`src/rtl/i2c_xfer_sequencer.sv`:
```
// i2c_xfer_sequencer: Wishbone master that drives the iicmb register file
// (CSR/DPR/CMDR) to run one complete I2C transaction per request.
// Each command is written to CMDR, then the block waits for irq_i and reads
// CMDR back to decode don/nak/al/err. A single completion status is
// reported when the transaction ends.

module i2c_xfer_sequencer #(
    parameter int ADDR_WIDTH     = 2,
    parameter int DATA_WIDTH     = 8,
    parameter int LEN_W          = 8,
    parameter int TIMEOUT_CYCLES = 65535
) (
    input  logic                  clk_i,
    input  logic                  rst_i,
    input  logic                  req_valid,
    output logic                  req_ready,
    input  logic                  req_rw,
    input  logic [3:0]            req_bus,
    input  logic [6:0]            req_addr,
    input  logic [LEN_W-1:0]      req_len,
    input  logic                  wdata_valid,
    output logic                  wdata_ready,
    input  logic [7:0]            wdata,
    output logic                  rdata_valid,
    output logic [7:0]            rdata,
    output logic                  done_valid,
    output logic [2:0]            done_status,
    output logic [LEN_W-1:0]      done_count,
    output logic                  cyc_o,
    output logic                  stb_o,
    output logic                  we_o,
    output logic [ADDR_WIDTH-1:0] adr_o,
    output logic [DATA_WIDTH-1:0] dat_o,
    input  logic                  ack_i,
    input  logic [DATA_WIDTH-1:0] dat_i,
    input  logic                  irq_i
);

    localparam int TW = $clog2(TIMEOUT_CYCLES + 1);
    localparam logic [TW-1:0] TO_LAST = TW'(TIMEOUT_CYCLES - 1);

    localparam logic [ADDR_WIDTH-1:0] ADR_CSR  = ADDR_WIDTH'(0);
    localparam logic [ADDR_WIDTH-1:0] ADR_DPR  = ADDR_WIDTH'(1);
    localparam logic [ADDR_WIDTH-1:0] ADR_CMDR = ADDR_WIDTH'(2);

    localparam logic [7:0] CMD_WRITE  = 8'h01;
    localparam logic [7:0] CMD_RD_ACK = 8'h02;
    localparam logic [7:0] CMD_RD_NAK = 8'h03;
    localparam logic [7:0] CMD_START  = 8'h04;
    localparam logic [7:0] CMD_STOP   = 8'h05;
    localparam logic [7:0] CMD_SETBUS = 8'h06;

    localparam logic [2:0] STAT_OK      = 3'd0;
    localparam logic [2:0] STAT_NAK     = 3'd1;
    localparam logic [2:0] STAT_ARBLOST = 3'd2;
    localparam logic [2:0] STAT_ERR     = 3'd3;
    localparam logic [2:0] STAT_TIMEOUT = 3'd4;

    typedef enum logic [3:0] {
        ST_INIT,
        ST_IDLE,
        ST_DPR_WR,
        ST_CMD_WR,
        ST_WAIT_IRQ,
        ST_CMD_RD,
        ST_GET_WDATA,
        ST_DPR_RD,
        ST_DONE
    } state_t;

    typedef enum logic [2:0] {
        PH_SETBUS,
        PH_START,
        PH_ADDR,
        PH_DATA,
        PH_STOP
    } phase_t;

    state_t                state_q, state_n;
    phase_t                phase_q, phase_n;
    logic                  rw_q, rw_n;
    logic [6:0]            addr_q, addr_n;
    logic [LEN_W-1:0]      len_q, len_n;
    logic [LEN_W-1:0]      count_q, count_n;
    logic [2:0]            status_q, status_n;
    logic [7:0]            cmd_q, cmd_n;
    logic [7:0]            dpr_q, dpr_n;
    logic [TW-1:0]         tcnt_q, tcnt_n;
    logic                  cyc_q, cyc_n;
    logic                  stb_q, stb_n;
    logic                  we_q, we_n;
    logic [ADDR_WIDTH-1:0] adr_q, adr_n;
    logic [DATA_WIDTH-1:0] dat_q, dat_n;
    logic [7:0]            rdata_q, rdata_n;
    logic                  rvalid_q, rvalid_n;

    logic                  acc_req;
    logic                  acc_we;
    logic [ADDR_WIDTH-1:0] acc_adr;
    logic [DATA_WIDTH-1:0] acc_dat;
    logic                  acc_done;
    logic [LEN_W-1:0]      count_inc;
    logic [7:0]            cmdr_stat;

    assign acc_done  = cyc_q & ack_i;
    assign count_inc = count_q + LEN_W'(1);
    assign cmdr_stat = dat_i[7:0];

    assign req_ready   = (state_q == ST_IDLE);
    assign done_valid  = (state_q == ST_DONE);
    assign done_status = done_valid ? status_q : 3'd0;
    assign done_count  = done_valid ? count_q : '0;
    assign rdata_valid = rvalid_q;
    assign rdata       = rdata_q;
    assign cyc_o       = cyc_q;
    assign stb_o       = stb_q;
    assign we_o        = we_q;
    assign adr_o       = adr_q;
    assign dat_o       = dat_q;

    // Register all sequencer state and Wishbone outputs; reset drops the bus at once.
    always_ff @(posedge clk_i or negedge rst_i) begin
        if (!rst_i) begin
            state_q  <= ST_INIT;
            phase_q  <= PH_SETBUS;
            rw_q     <= 1'b0;
            addr_q   <= '0;
            len_q    <= '0;
            count_q  <= '0;
            status_q <= STAT_OK;
            cmd_q    <= '0;
            dpr_q    <= '0;
            tcnt_q   <= '0;
            cyc_q    <= 1'b0;
            stb_q    <= 1'b0;
            we_q     <= 1'b0;
            adr_q    <= '0;
            dat_q    <= '0;
            rdata_q  <= '0;
            rvalid_q <= 1'b0;
        end else begin
            state_q  <= state_n;
            phase_q  <= phase_n;
            rw_q     <= rw_n;
            addr_q   <= addr_n;
            len_q    <= len_n;
            count_q  <= count_n;
            status_q <= status_n;
            cmd_q    <= cmd_n;
            dpr_q    <= dpr_n;
            tcnt_q   <= tcnt_n;
            cyc_q    <= cyc_n;
            stb_q    <= stb_n;
            we_q     <= we_n;
            adr_q    <= adr_n;
            dat_q    <= dat_n;
            rdata_q  <= rdata_n;
            rvalid_q <= rvalid_n;
        end
    end

    // Next-state, transaction sequencing and the single-beat Wishbone access engine.
    always_comb begin
        state_n     = state_q;
        phase_n     = phase_q;
        rw_n        = rw_q;
        addr_n      = addr_q;
        len_n       = len_q;
        count_n     = count_q;
        status_n    = status_q;
        cmd_n       = cmd_q;
        dpr_n       = dpr_q;
        tcnt_n      = tcnt_q;
        rdata_n     = rdata_q;
        rvalid_n    = 1'b0;
        wdata_ready = 1'b0;
        acc_req     = 1'b0;
        acc_we      = 1'b0;
        acc_adr     = ADR_CSR;
        acc_dat     = '0;

        case (state_q)
            ST_INIT: begin
                acc_req = 1'b1;
                acc_we  = 1'b1;
                acc_adr = ADR_CSR;
                acc_dat = DATA_WIDTH'(8'hC0);
                if (acc_done) state_n = ST_IDLE;
            end

            ST_IDLE: begin
                if (req_valid) begin
                    rw_n     = req_rw;
                    addr_n   = req_addr;
                    len_n    = req_len;
                    count_n  = '0;
                    status_n = STAT_OK;
                    phase_n  = PH_SETBUS;
                    dpr_n    = {4'h0, req_bus};
                    cmd_n    = CMD_SETBUS;
                    state_n  = ST_DPR_WR;
                end
            end

            ST_DPR_WR: begin
                acc_req = 1'b1;
                acc_we  = 1'b1;
                acc_adr = ADR_DPR;
                acc_dat = DATA_WIDTH'(dpr_q);
                if (acc_done) state_n = ST_CMD_WR;
            end

            ST_CMD_WR: begin
                acc_req = 1'b1;
                acc_we  = 1'b1;
                acc_adr = ADR_CMDR;
                acc_dat = DATA_WIDTH'(cmd_q);
                if (acc_done) begin
                    tcnt_n  = '0;
                    state_n = ST_WAIT_IRQ;
                end
            end

            ST_WAIT_IRQ: begin
                if (irq_i) begin
                    state_n = ST_CMD_RD;
                end else if (tcnt_q == TO_LAST) begin
                    status_n = STAT_TIMEOUT;
                    state_n  = ST_DONE;
                end else begin
                    tcnt_n = tcnt_q + TW'(1);
                end
            end

            ST_CMD_RD: begin
                acc_req = 1'b1;
                acc_adr = ADR_CMDR;
                if (acc_done) begin
                    if (cmdr_stat[5]) begin
                        if (status_q == STAT_OK) status_n = STAT_ARBLOST;
                        state_n = ST_DONE;
                    end else if (cmdr_stat[4]) begin
                        if (status_q == STAT_OK) status_n = STAT_ERR;
                        state_n = ST_DONE;
                    end else if (cmdr_stat[6]) begin
                        if (phase_q == PH_STOP) begin
                            state_n = ST_DONE;
                        end else begin
                            status_n = STAT_NAK;
                            phase_n  = PH_STOP;
                            cmd_n    = CMD_STOP;
                            state_n  = ST_CMD_WR;
                        end
                    end else if (cmdr_stat[7]) begin
                        case (phase_q)
                            PH_SETBUS: begin
                                phase_n = PH_START;
                                cmd_n   = CMD_START;
                                state_n = ST_CMD_WR;
                            end
                            PH_START: begin
                                phase_n = PH_ADDR;
                                dpr_n   = {addr_q, rw_q};
                                cmd_n   = CMD_WRITE;
                                state_n = ST_DPR_WR;
                            end
                            PH_ADDR: begin
                                if (len_q == '0) begin
                                    phase_n = PH_STOP;
                                    cmd_n   = CMD_STOP;
                                    state_n = ST_CMD_WR;
                                end else if (rw_q) begin
                                    phase_n = PH_DATA;
                                    cmd_n   = (len_q == LEN_W'(1)) ? CMD_RD_NAK : CMD_RD_ACK;
                                    state_n = ST_CMD_WR;
                                end else begin
                                    phase_n = PH_DATA;
                                    state_n = ST_GET_WDATA;
                                end
                            end
                            PH_DATA: begin
                                if (rw_q) begin
                                    state_n = ST_DPR_RD;
                                end else begin
                                    count_n = count_inc;
                                    if (count_inc == len_q) begin
                                        phase_n = PH_STOP;
                                        cmd_n   = CMD_STOP;
                                        state_n = ST_CMD_WR;
                                    end else begin
                                        state_n = ST_GET_WDATA;
                                    end
                                end
                            end
                            PH_STOP: begin
                                state_n = ST_DONE;
                            end
                            default: begin
                                state_n = ST_DONE;
                            end
                        endcase
                    end else begin
                        if (status_q == STAT_OK) status_n = STAT_ERR;
                        state_n = ST_DONE;
                    end
                end
            end

            ST_GET_WDATA: begin
                wdata_ready = wdata_valid;
                if (wdata_valid) begin
                    dpr_n   = wdata;
                    cmd_n   = CMD_WRITE;
                    state_n = ST_DPR_WR;
                end
            end

            ST_DPR_RD: begin
                acc_req = 1'b1;
                acc_adr = ADR_DPR;
                if (acc_done) begin
                    rdata_n  = dat_i[7:0];
                    rvalid_n = 1'b1;
                    count_n  = count_inc;
                    if (count_inc == len_q) begin
                        phase_n = PH_STOP;
                        cmd_n   = CMD_STOP;
                    end else begin
                        cmd_n = (count_inc == len_q - LEN_W'(1)) ? CMD_RD_NAK : CMD_RD_ACK;
                    end
                    state_n = ST_CMD_WR;
                end
            end

            ST_DONE: begin
                state_n = ST_IDLE;
            end

            default: begin
                state_n = ST_INIT;
            end
        endcase

        cyc_n = cyc_q;
        stb_n = stb_q;
        we_n  = we_q;
        adr_n = adr_q;
        dat_n = dat_q;
        if (acc_done) begin
            cyc_n = 1'b0;
            stb_n = 1'b0;
            we_n  = 1'b0;
            adr_n = '0;
            dat_n = '0;
        end else if (acc_req && !cyc_q) begin
            cyc_n = 1'b1;
            stb_n = 1'b1;
            we_n  = acc_we;
            adr_n = acc_adr;
            dat_n = acc_dat;
        end
    end

endmodule

```
`config.mk`:
```
export PLATFORM = asap7
export DESIGN_NAME = i2c_xfer_sequencer
export DESIGN_NICKNAME = d
export VERILOG_FILES = /design/src/rtl/i2c_xfer_sequencer.sv
export SDC_FILE = /design/constraint.sdc
export NUM_CORES = 1
export LEC_CHECK = 0
export ABC_AREA = 1
export BUFFER_PORTS_ARGS = -buffer_cell BUFx2_ASAP7_75t_R
export CORE_UTILIZATION = 54
export CORNER = TC
export DETAILED_ROUTE_END_ITERATION = 12
export PLACE_DENSITY = 0.79
export SLEW_MARGIN = 15
export SYNTH_ARGS = -nofsm -noshare
export SYNTH_HDL_FRONTEND = slang
export SYNTH_SLANG_ARGS = --single-unit
```
`constraint.sdc`:
```
# times in ps, capacitances in fF
create_clock -name clk_i -period 330 [get_ports clk_i]
set_input_delay 33 -clock clk_i [delete_from_list [all_inputs] [get_ports clk_i]]
set_output_delay 33 -clock clk_i [all_outputs]
set_load 0.5 [all_outputs]
```
==> results.toml, run 1 <==
[yosys]
yosys.area_share.simple = 0.2849
synth_comb_area_leader = "simple AND/OR/NAND/NOR gates"
synthCells = 667
ys_seq_area_frac = 0.3707
synth_fa_ha_area_frac = 0
synth_compound_area_frac = 0.2390
ys_ff_latch = 82
synth_cell_type_count = 37
synth_area_um2 = 83.86
synth_xor_area_frac = 0.01930
yosysWarnings = 1
synth_area_per_cell_um2 = 0.1257

[floorplan]
die_w_um = 14.46
num_rows = 45
die-height_um = 14.46
ios = 78
start_util = 0.5557
coreArea_um2 = 150.9
dieArea_um2 = 209.1

[finish]
final_nets = 972
layout_common_cells = "116 x BUFx2, 106 x INVx1, 82 x DFFASRHQNx1, 82 x TIEHIx1, 75 x NOR2x1"
final_common_cell = "BUFx2"
nFillCells = 804
drive_gt1_frac = 0.3358
antenna_cells = 0
stdcell_area_um2 = 106.4
fin_cells = 1025
area_growth_pct = 26.93

[worst_setup_path]
cp-start-kind = "register"
r2r_end = "cmd_q[1]"
r2r_start = "count_q[1]"
crit_required_ps = 378
reg2reg_slack_ps = -9
cp.arrival_ps = 387
endpoint_kind = "register"
ff2ff_path_depth = 13
crit_fanout = 5
crit_type = "register to register"

[grt]
grt_pass1_vias = 6396
overflow = 0
grt_pass1_wl_um = 2983
grtUsageTotal = 0.1098
grt_start_max_net_pins = 36

[routing]
wirelength_m2_um = 607
drt-total-wl_um = 1850
drc = 0
via_count = 6789
dr_wl_m4_um = 200
m3_length_um = 963
drtIter0Drc = 163
drtAntennaViolNets = 0
wl_per_cell_um = 1.805
drt_pass1_iterations = 4
avgViaCountPerCell = 6.623

[clock_tree]
ctsHtreeMaxLevel = 3
clk_pin_slew_ps = 28
cts_buffers = 9
clock-root-buffer = "BUFx4"
clockBufferDepth = 2
cts_tree = "built"
clock_sinks = 82
clk_latency_ps = 67

[timing]
setup_violations = 7
fmaxAchievable_mhz = 2949
finClkSkew_ps = 5.427
grt_setup_unrepaired = "true"
worst_pin_slew_ps = 168.3
timing.hold.ws_ps = 4.413
hold_viol = 0
final.setup.worst_slack_ps = -9.102
relSlewSlack = 0.4741
final.period_utilization = 1.028
slew_violations = 0
period_needed_ps = 339.1

[place]
dpl.cell_count = 960
dp_hpwl_um = 1430
io_buffers = 77
placed_cell_area_um2 = 100.2
routabilityCongestion = 0.6234
dp_slack_ps = -11.09

[power]
power_leakage_nw = 83.52
p_per_area_mw_per_mm2 = 16780
vdd_ir_drop_max_mv = 5.501
finalPower_mw = 1.786

[worst_hold_path]
worst_hold_startpoint = "req_addr[1]"
worstHoldEndpoint = "addr_q[1]"
min_path_cells = 3
hp-class = "primary input to register"

[run_status]
violations = "setup timing"
status = "finished, violations left"

[job]
drv_cap = 0
==> Yosys cell counts <==
master	n	area share
INVx4	1	0.0010
AND5x1	2	0.0028
NAND2x2	10	0.017
AND3x4	1	0.0024
BUFx4f	1	0.0014
AND4x1	2	0.0024
AND2x4	1	0.0017
XOR2x2	6	0.011
AND3x1	44	0.046
OAI21x1	35	0.049
OA211x2	3	0.0042
BUFx2	14	0.012
NOR3x1	5	0.0096
BUFx3	6	0.0063
XOR2x1	1	0.0021
AO221x1	4	0.0070
AO32x1	12	0.017
OA21x2	21	0.026
XNOR2x2	3	0.0057
DFFASRHQNx1	82	0.37
TIEHIx1	1	0.00052
NOR2x2	7	0.012
AO21x1	64	0.067
INVx2	7	0.0049
AND2x2	30	0.031
AOI211x1	9	0.019
NAND2x1	48	0.050
OR3x1	13	0.014
NAND3x1	4	0.0076
OAI22x1	6	0.010
AO22x1	4	0.0063
NOR2x1	82	0.086
INVx3	2	0.0017
AOI21x1	25	0.035
OR4x1	2	0.0024
INVx1	108	0.056
BUFx6f	1	0.0017
==> cell families after synthesis <==
group,Yosys count
AOI/OAI and AO/OA,183
xor gates and xnor gates,10
buffers and inverters,140
DFF,82
other,1
and+or+nand+nor,251
==> sequential cells by signal, summed over array words and instances (netlist names), 2 cells and up <==
name      cells
tcnt_q       16
count_q       8
adr_o         2
cmd_q         3
state_q       4
status_q      3
dpr_q         8
len_q         8
dat_o         8
phase_q       3
addr_q        7
rdata         8
==> routing by layer <==
layer | share of wire | GRT usage
M7 | 0 | 0
M6 | 0.0016 | 0
M5 | 0.041 | 0.03694
M4 | 0.11 | 0.02603
M3 | 0.52 | 0.2371
M2 | 0.33 | 0.2335
==> per-stage QoR <==
step,setup TNS [ps],utilization
after global routing,-128.9,0.7054
after global placement,0,0.6639
after floorplan,-106.8,-
after detailed placement,-36.17,0.6639
final,-38.99,0.7054
after CTS,-15.96,0.6961
==> layout make-up <==
cell class / count / area, µm² / share of cell area
Tie cell: 82 / 3.587 / 0.03369
Clock buffer: 11 / 1.327 / 0.01246
Clock inverter: 5 / 0.4228 / 0.003972
Multi-Input combinational cell: 445 / 46.32 / 0.4351
Timing Repair Buffer: 192 / 15.69 / 0.1474
Sequential cell: 82 / 31.08 / 0.2920
Inverter: 118 / 5.395 / 0.05068
Tap cell: 90 / 2.624 / 0.02465
==> worst max-delay path, cell delays in order (launching register included) <==
cell and delay (ps):
DFFASRHQNx1 72, NOR2x2 29, BUFx3 27, AOI21x1 14
BUFx3 22, NOR3x1 16, NOR2x1 22, INVx1 15
OAI21x1 10, NOR2x1 17, NAND2x2 25, NAND2x2 14
AND2x2 22, OAI21x1 12
==> repair_timing <==
| item | 4_1_cts | 5_1_grt |
|---|---|---|
| endpoints found under the setup margin | 22 | 30 |
| endpoints found under the hold margin | 60 | 6 |
| pin swaps | 9 | 14 |
| setup buffers | 6 | 3 |
| gates resized for setup | 4 | 12 |
| cloned | 0 | 1 |
| hold buffers | 33 | 6 |
==> power by group <==
part | switching, mW | total, mW | internal [mW]
Sequential | 0.0798 | 0.462 | 0.383
Combinational | 0.633 | 1.13 | 0.500
Clock | 0.108 | 0.190 | 0.0816
==> how the worst max path moves through the flow <==
stage	startpoint	end	slack, ps	cells after the start
6_report	count_q[1]	cmd_q[1]	-9	13
5_1_grt	count_q[0]	cmd_q[1]	-20	12
4_1_cts	count_q[0]	cmd_q[1]	-4	10
3_5_place_dp	count_q[0]	cmd_q[1]	-11	10
3_3_place_gp	count_q[2]	cmd_q[2]	0.09	11
2_1_floorplan	count_q[1]	cmd_q[0]	-20	11
No activity file was read; power rests on OpenSTA's default activity.
==> inputs of run 2 (changes only) <==
- TNS_END_PERCENT: unset -> 30
==> results.toml, run 2 (same netlist as run 1, synthesis figures left out) <==
[run_status]
status = "finished, violations left"
violations = "hold timing, setup timing"

[worst_setup_path]
cp.arrival_ps = 394
cp-start-kind = "register"
crit_fanout = 5
crit_type = "register to register"
endpoint_kind = "register"
crit_required_ps = 378

[power]
p_sw_mw = 0.8226
p_seq_frac = 0.260
power_leakage_nw = 83.62
p_per_area_mw_per_mm2 = 16750
power_frac_comb = 0.646
p_int_mw = 0.9621
p_clk_frac = 0.094
vdd_ir_drop_max_mv = 4.675
finalPower_mw = 1.785
swShare = 0.4609

[place]
io_buffers = 77
dpl.cell_count = 959
dp_slack_ps = -13.92
dp_hpwl_um = 1435
routabilityCongestion = 0.6281

[finish]
multi_input_area_um2 = 46.36
antenna_cells = 0
nFillCells = 767
final_common_cell = "BUFx2"
final_nets = 975
largest_reg_flops = 16
area_growth_pct = 27.05
largest_register = "tcnt_q"
regArea_um2 = 31.08
fin_cells = 1028
layout_common_cells = "119 x BUFx2, 106 x INVx1, 82 x DFFASRHQNx1, 82 x TIEHIx1, 77 x NOR2x1"
drive_gt1_frac = 0.3358

[routing]
wirelength_m2_um = 594
drc = 0
drtIter0Drc = 85
avgViaCountPerCell = 6.584
drt-total-wl_um = 1882
dr_wl_m4_um = 201
m3_length_um = 1007
drt_pass1_iterations = 3
via_count = 6768
drtAntennaViolNets = 0
wl_per_cell_um = 1.831

[timing]
grt_setup_unrepaired = "true"
timing.hold.ws_ps = -2.214
setup_violations = 11
final.setup.worst_slack_ps = -16.01
period_needed_ps = 346.0
hold_viol = 3
fin_setup_tns_ps = -80.87
finClkSkew_ps = 5.897
fmaxAchievable_mhz = 2890
final.period_utilization = 1.049
slew_violations = 0
worst_pin_slew_ps = 131.7
relSlewSlack = 0.5886

[clock_tree]
cts_buffers = 9
clk_pin_slew_ps = 27
clk_latency_ps = 67
clock_sinks = 82
clock-root-buffer = "BUFx4"
clockBufferDepth = 2
cts_tree = "built"
ctsHtreeMaxLevel = 3

[grt]
overflow = 0
grtUsageTotal = 0.1090
grt_pass1_vias = 6404
grt_pass1_wl_um = 2957
grt_start_max_net_pins = 62

[floorplan]
start_util = 0.5557
die-height_um = 14.46
die_w_um = 14.46
coreArea_um2 = 150.9
num_rows = 45
dieArea_um2 = 209.1
ios = 78

[worst_hold_path]
hp-class = "primary input to async pin"

[job]
drv_cap = 0
run 2: worst max-delay path: stages (launching register included):
cell and delay, ps:
DFFASRHQNx1 84, INVx3 20, NAND2x2 18, NOR2x2 22
INVx2 12, AO21x1 28, NAND2x1 15, NOR2x1 16
NAND3x1 28, NOR2x1 20, AOI21x1 31, NAND2x1 19
OAI21x1 11
run 2: metal layers:
metal | vias to the layer above | share of wire | track usage
M7 | - | 0 | 0
M6 | 0 | 0 | 0
M5 | 0 | 0.041 | 0.03399
M4 | 87 | 0.11 | 0.02754
M3 | 442 | 0.54 | 0.2377
M2 | 3609 | 0.32 | 0.2293
M1 | 2630 | - | -
run 2: final timing paths:
kind | depth (start not counted) | end | slack, ps | from
worst max-delay path | 12 | cmd_q[0] | -16 | state_q[2]
max in group asynchronous | 3 | len_q[0] | 279 | rst_i
worst max register to register | 12 | cmd_q[0] | -16 | state_q[2]
min in group clk_i | 3 | dpr_q[7] | 5 | wdata[7]
worst min register to register | 1 | tcnt_q[6] | 65 | tcnt_q[6]
worst min-delay path | 3 | tcnt_q[13] | -2 | rst_i
run 2: power by group through the flow:
| stage | clock network [mW] | registers, mW | logic, mW |
|---|---|---|---|
| after floorplan | 0 | 0.466 | 0.838 |
| after global placement | 0 | 0.470 | 1.05 |
| after detailed placement | 0 | 0.473 | 1.07 |
| after CTS | 0.168 | 0.464 | 1.10 |
| after global routing | 0.178 | 0.471 | 1.20 |
| final | 0.168 | 0.465 | 1.15 |
run 2: through the flow:
step	util	cell area, µm²	hold WS (ps)
2_1_floorplan	-	87.41	11.84
3_3_place_gp	0.6624	99.96	51.93
3_5_place_dp	0.6624	99.96	51.75
4_1_cts	0.6897	104.1	0.1671
5_1_grt	0.7061	106.6	0.2984
6_report	0.7061	106.6	-2.214
run 2: layout make-up:
cell class	count	share of cell area
tie	82	0.03366
multi-input combinational	445	0.4351
timing repair buffer	195	0.1502
clock buffer	12	0.01067
inverter	118	0.05077
sequential	82	0.2917
tap	90	0.02463
clock inverter	4	0.003147
run 2: repair_timing:
| item | CTS | global route |
|---|---|---|
| pin swaps | 9 | 14 |
| endpoints found under the setup margin | 29 | 50 |
| resized for setup | 5 | 12 |
| hold endpoints to repair | 47 | 11 |
| hold buffers | 28 | 11 |
| setup buffers | 3 | 10 |
| cloned | 1 | 0 |
==> inputs of run 3 (changes only) <==
- BUFFER_PORTS_ARGS: -buffer_cell BUFx2_ASAP7_75t_R -> unset
- DONT_BUFFER_PORTS: unset -> 1
- PLACE_DENSITY: 0.79 -> 0.74
==> results.toml, run 3 (same netlist as run 1, synthesis figures left out) <==
[floorplan]
start_util = 0.5557
die-height_um = 14.46
coreArea_um2 = 150.9
die_w_um = 14.46
ios = 78
num_rows = 45
dieArea_um2 = 209.1

[timing]
worst_pin_slew_ps = 123.8
hold_viol = 0
period_needed_ps = 332.5
timing.hold.ws_ps = 3.827
slew_violations = 0
final.period_utilization = 1.008
fmaxAchievable_mhz = 3008
fin_setup_tns_ps = -9.353
relSlewSlack = 0.6131
finClkSkew_ps = 4.302
grt_setup_unrepaired = "true"
final.setup.worst_slack_ps = -2.496
setup_violations = 5

[worst_setup_path]
cp-start-kind = "register"
crit_fanout = 5
ff2ff_path_depth = 12
crit_required_ps = 377
endpoint_kind = "register"
r2r_start = "count_q[1]"
cp-startpoint = "count_q[1]"
crit_type = "register to register"
cp.arrival_ps = 380

[routing]
wl_per_cell_um = 1.800
drtAntennaViolNets = 0
avgViaCountPerCell = 6.639
drt-total-wl_um = 1800
via_count = 6639
drtIter0Drc = 123
drt_pass1_iterations = 4
drc = 0

[finish]
nFillCells = 811
fin_cells = 1000
largest_register = "tcnt_q"
largest_reg_flops = 16
multi_input_area_um2 = 46.03
area_growth_pct = 24.77
final_nets = 947
regArea_um2 = 31.08
layout_common_cells = "104 x INVx1, 86 x BUFx2, 82 x DFFASRHQNx1, 82 x TIEHIx1, 80 x NOR2x1"
final_common_cell = "INVx1"
antenna_cells = 0
drive_gt1_frac = 0.3154

[worst_hold_path]
hp-class = "primary input to register"
min_path_cells = 3
worst_hold_startpoint = "dat_i[7]"

[run_status]
violations = "setup timing"
status = "finished, violations left"

[clock_tree]
clk_pin_slew_ps = 25
cts_buffers = 9
cts_tree = "built"
clock-root-buffer = "BUFx4"
clockBufferDepth = 2
clk_latency_ps = 65
clock_sinks = 82
ctsHtreeMaxLevel = 3

[job]
drv_cap = 0

[place]
dpl.cell_count = 886
routabilityCongestion = 0.6124
io_buffers = 0
dp_hpwl_um = 1355

[grt]
grt_pass1_wl_um = 2888
grt_pass1_vias = 6237
grtUsageTotal = 0.1053
overflow = 0
grt_start_max_net_pins = 67

[power]
p_per_area_mw_per_mm2 = 17270
vdd_ir_drop_max_mv = 4.274
power_leakage_nw = 82.06
run 3: worst paths after layout:
kind / to / slack, ps
setup / recovery: cmd_q[2] / -2
hold / removal: rdata[7] / 4
setup reg to reg: cmd_q[2] / -2
hold reg to reg: tcnt_q[6] / 63
max in group asynchronous: tcnt_q[13] / 240
min in group asynchronous: stb_o / 8
run 3: where the power goes:
group / switching (mW) / internal [mW] / total (mW)
registers: 0.0833 / 0.383 / 0.466
logic: 0.621 / 0.527 / 1.15
clock network: 0.102 / 0.0912 / 0.193
total: 0.806 / 1.00 / 1.81
run 3: worst max-delay path, stage by stage (launching register included):
cell and delay, ps:
DFFASRHQNx1 75, NOR2x2 25, BUFx6f 22, NAND2x2 12, OAI21x1 27, BUFx6f 26
NAND3x1 14, AOI21x1 17, NAND2x1 12, OAI21x1 18, AOI21x1 24, BUFx3 28
OAI21x1 12
run 3: metrics by stage:
| stage | power (mW) | cell area, µm² | utilization | setup slack [ps] |
|---|---|---|---|---|
| 2_1_floorplan | 1.304 | 87.41 | - | -20.00 |
| 3_3_place_gp | 1.499 | 94.70 | 0.6275 | 0.8407 |
| 3_5_place_dp | 1.516 | 94.70 | 0.6275 | -8.760 |
| 4_1_cts | 1.791 | 103.0 | 0.6826 | -1.268 |
| 5_1_grt | 1.879 | 104.6 | 0.6934 | -15.10 |
| 6_report | 1.808 | 104.6 | 0.6934 | -2.496 |
run 3: layout make-up:
cell class | count | share of cell area
clock buffer | 13 | 0.01505
clock inverter | 3 | 0.002229
inverter | 118 | 0.05197
multi-input combinational | 444 | 0.4399
sequential | 82 | 0.2971
tap | 90 | 0.02508
tie | 82 | 0.03428
timing repair buffer | 168 | 0.1345
run 3: routing by layer:
| layer | up-vias | share of wire | track usage | wire length [µm] |
|---|---|---|---|---|
| M7 | - | 0 | 0 | 0 |
| M1 | 2571 | - | - | - |
| M4 | 80 | 0.096 | 0.02754 | 172 |
| M3 | 409 | 0.53 | 0.2265 | 946 |
| M2 | 3579 | 0.33 | 0.2219 | 592 |
| M5 | 0 | 0.049 | 0.03595 | 89 |
| M6 | 0 | 0 | 0 | 0 |
run 3: timing repair:
item / 4_1_cts / 5_1_grt
pin swaps: 8 / 8
hold buffers: 79 / 7
cloned: 0 / 0
setup buffers: 5 / 7
endpoints found under the hold margin: 119 / 7
endpoints found under the setup margin: 19 / 16
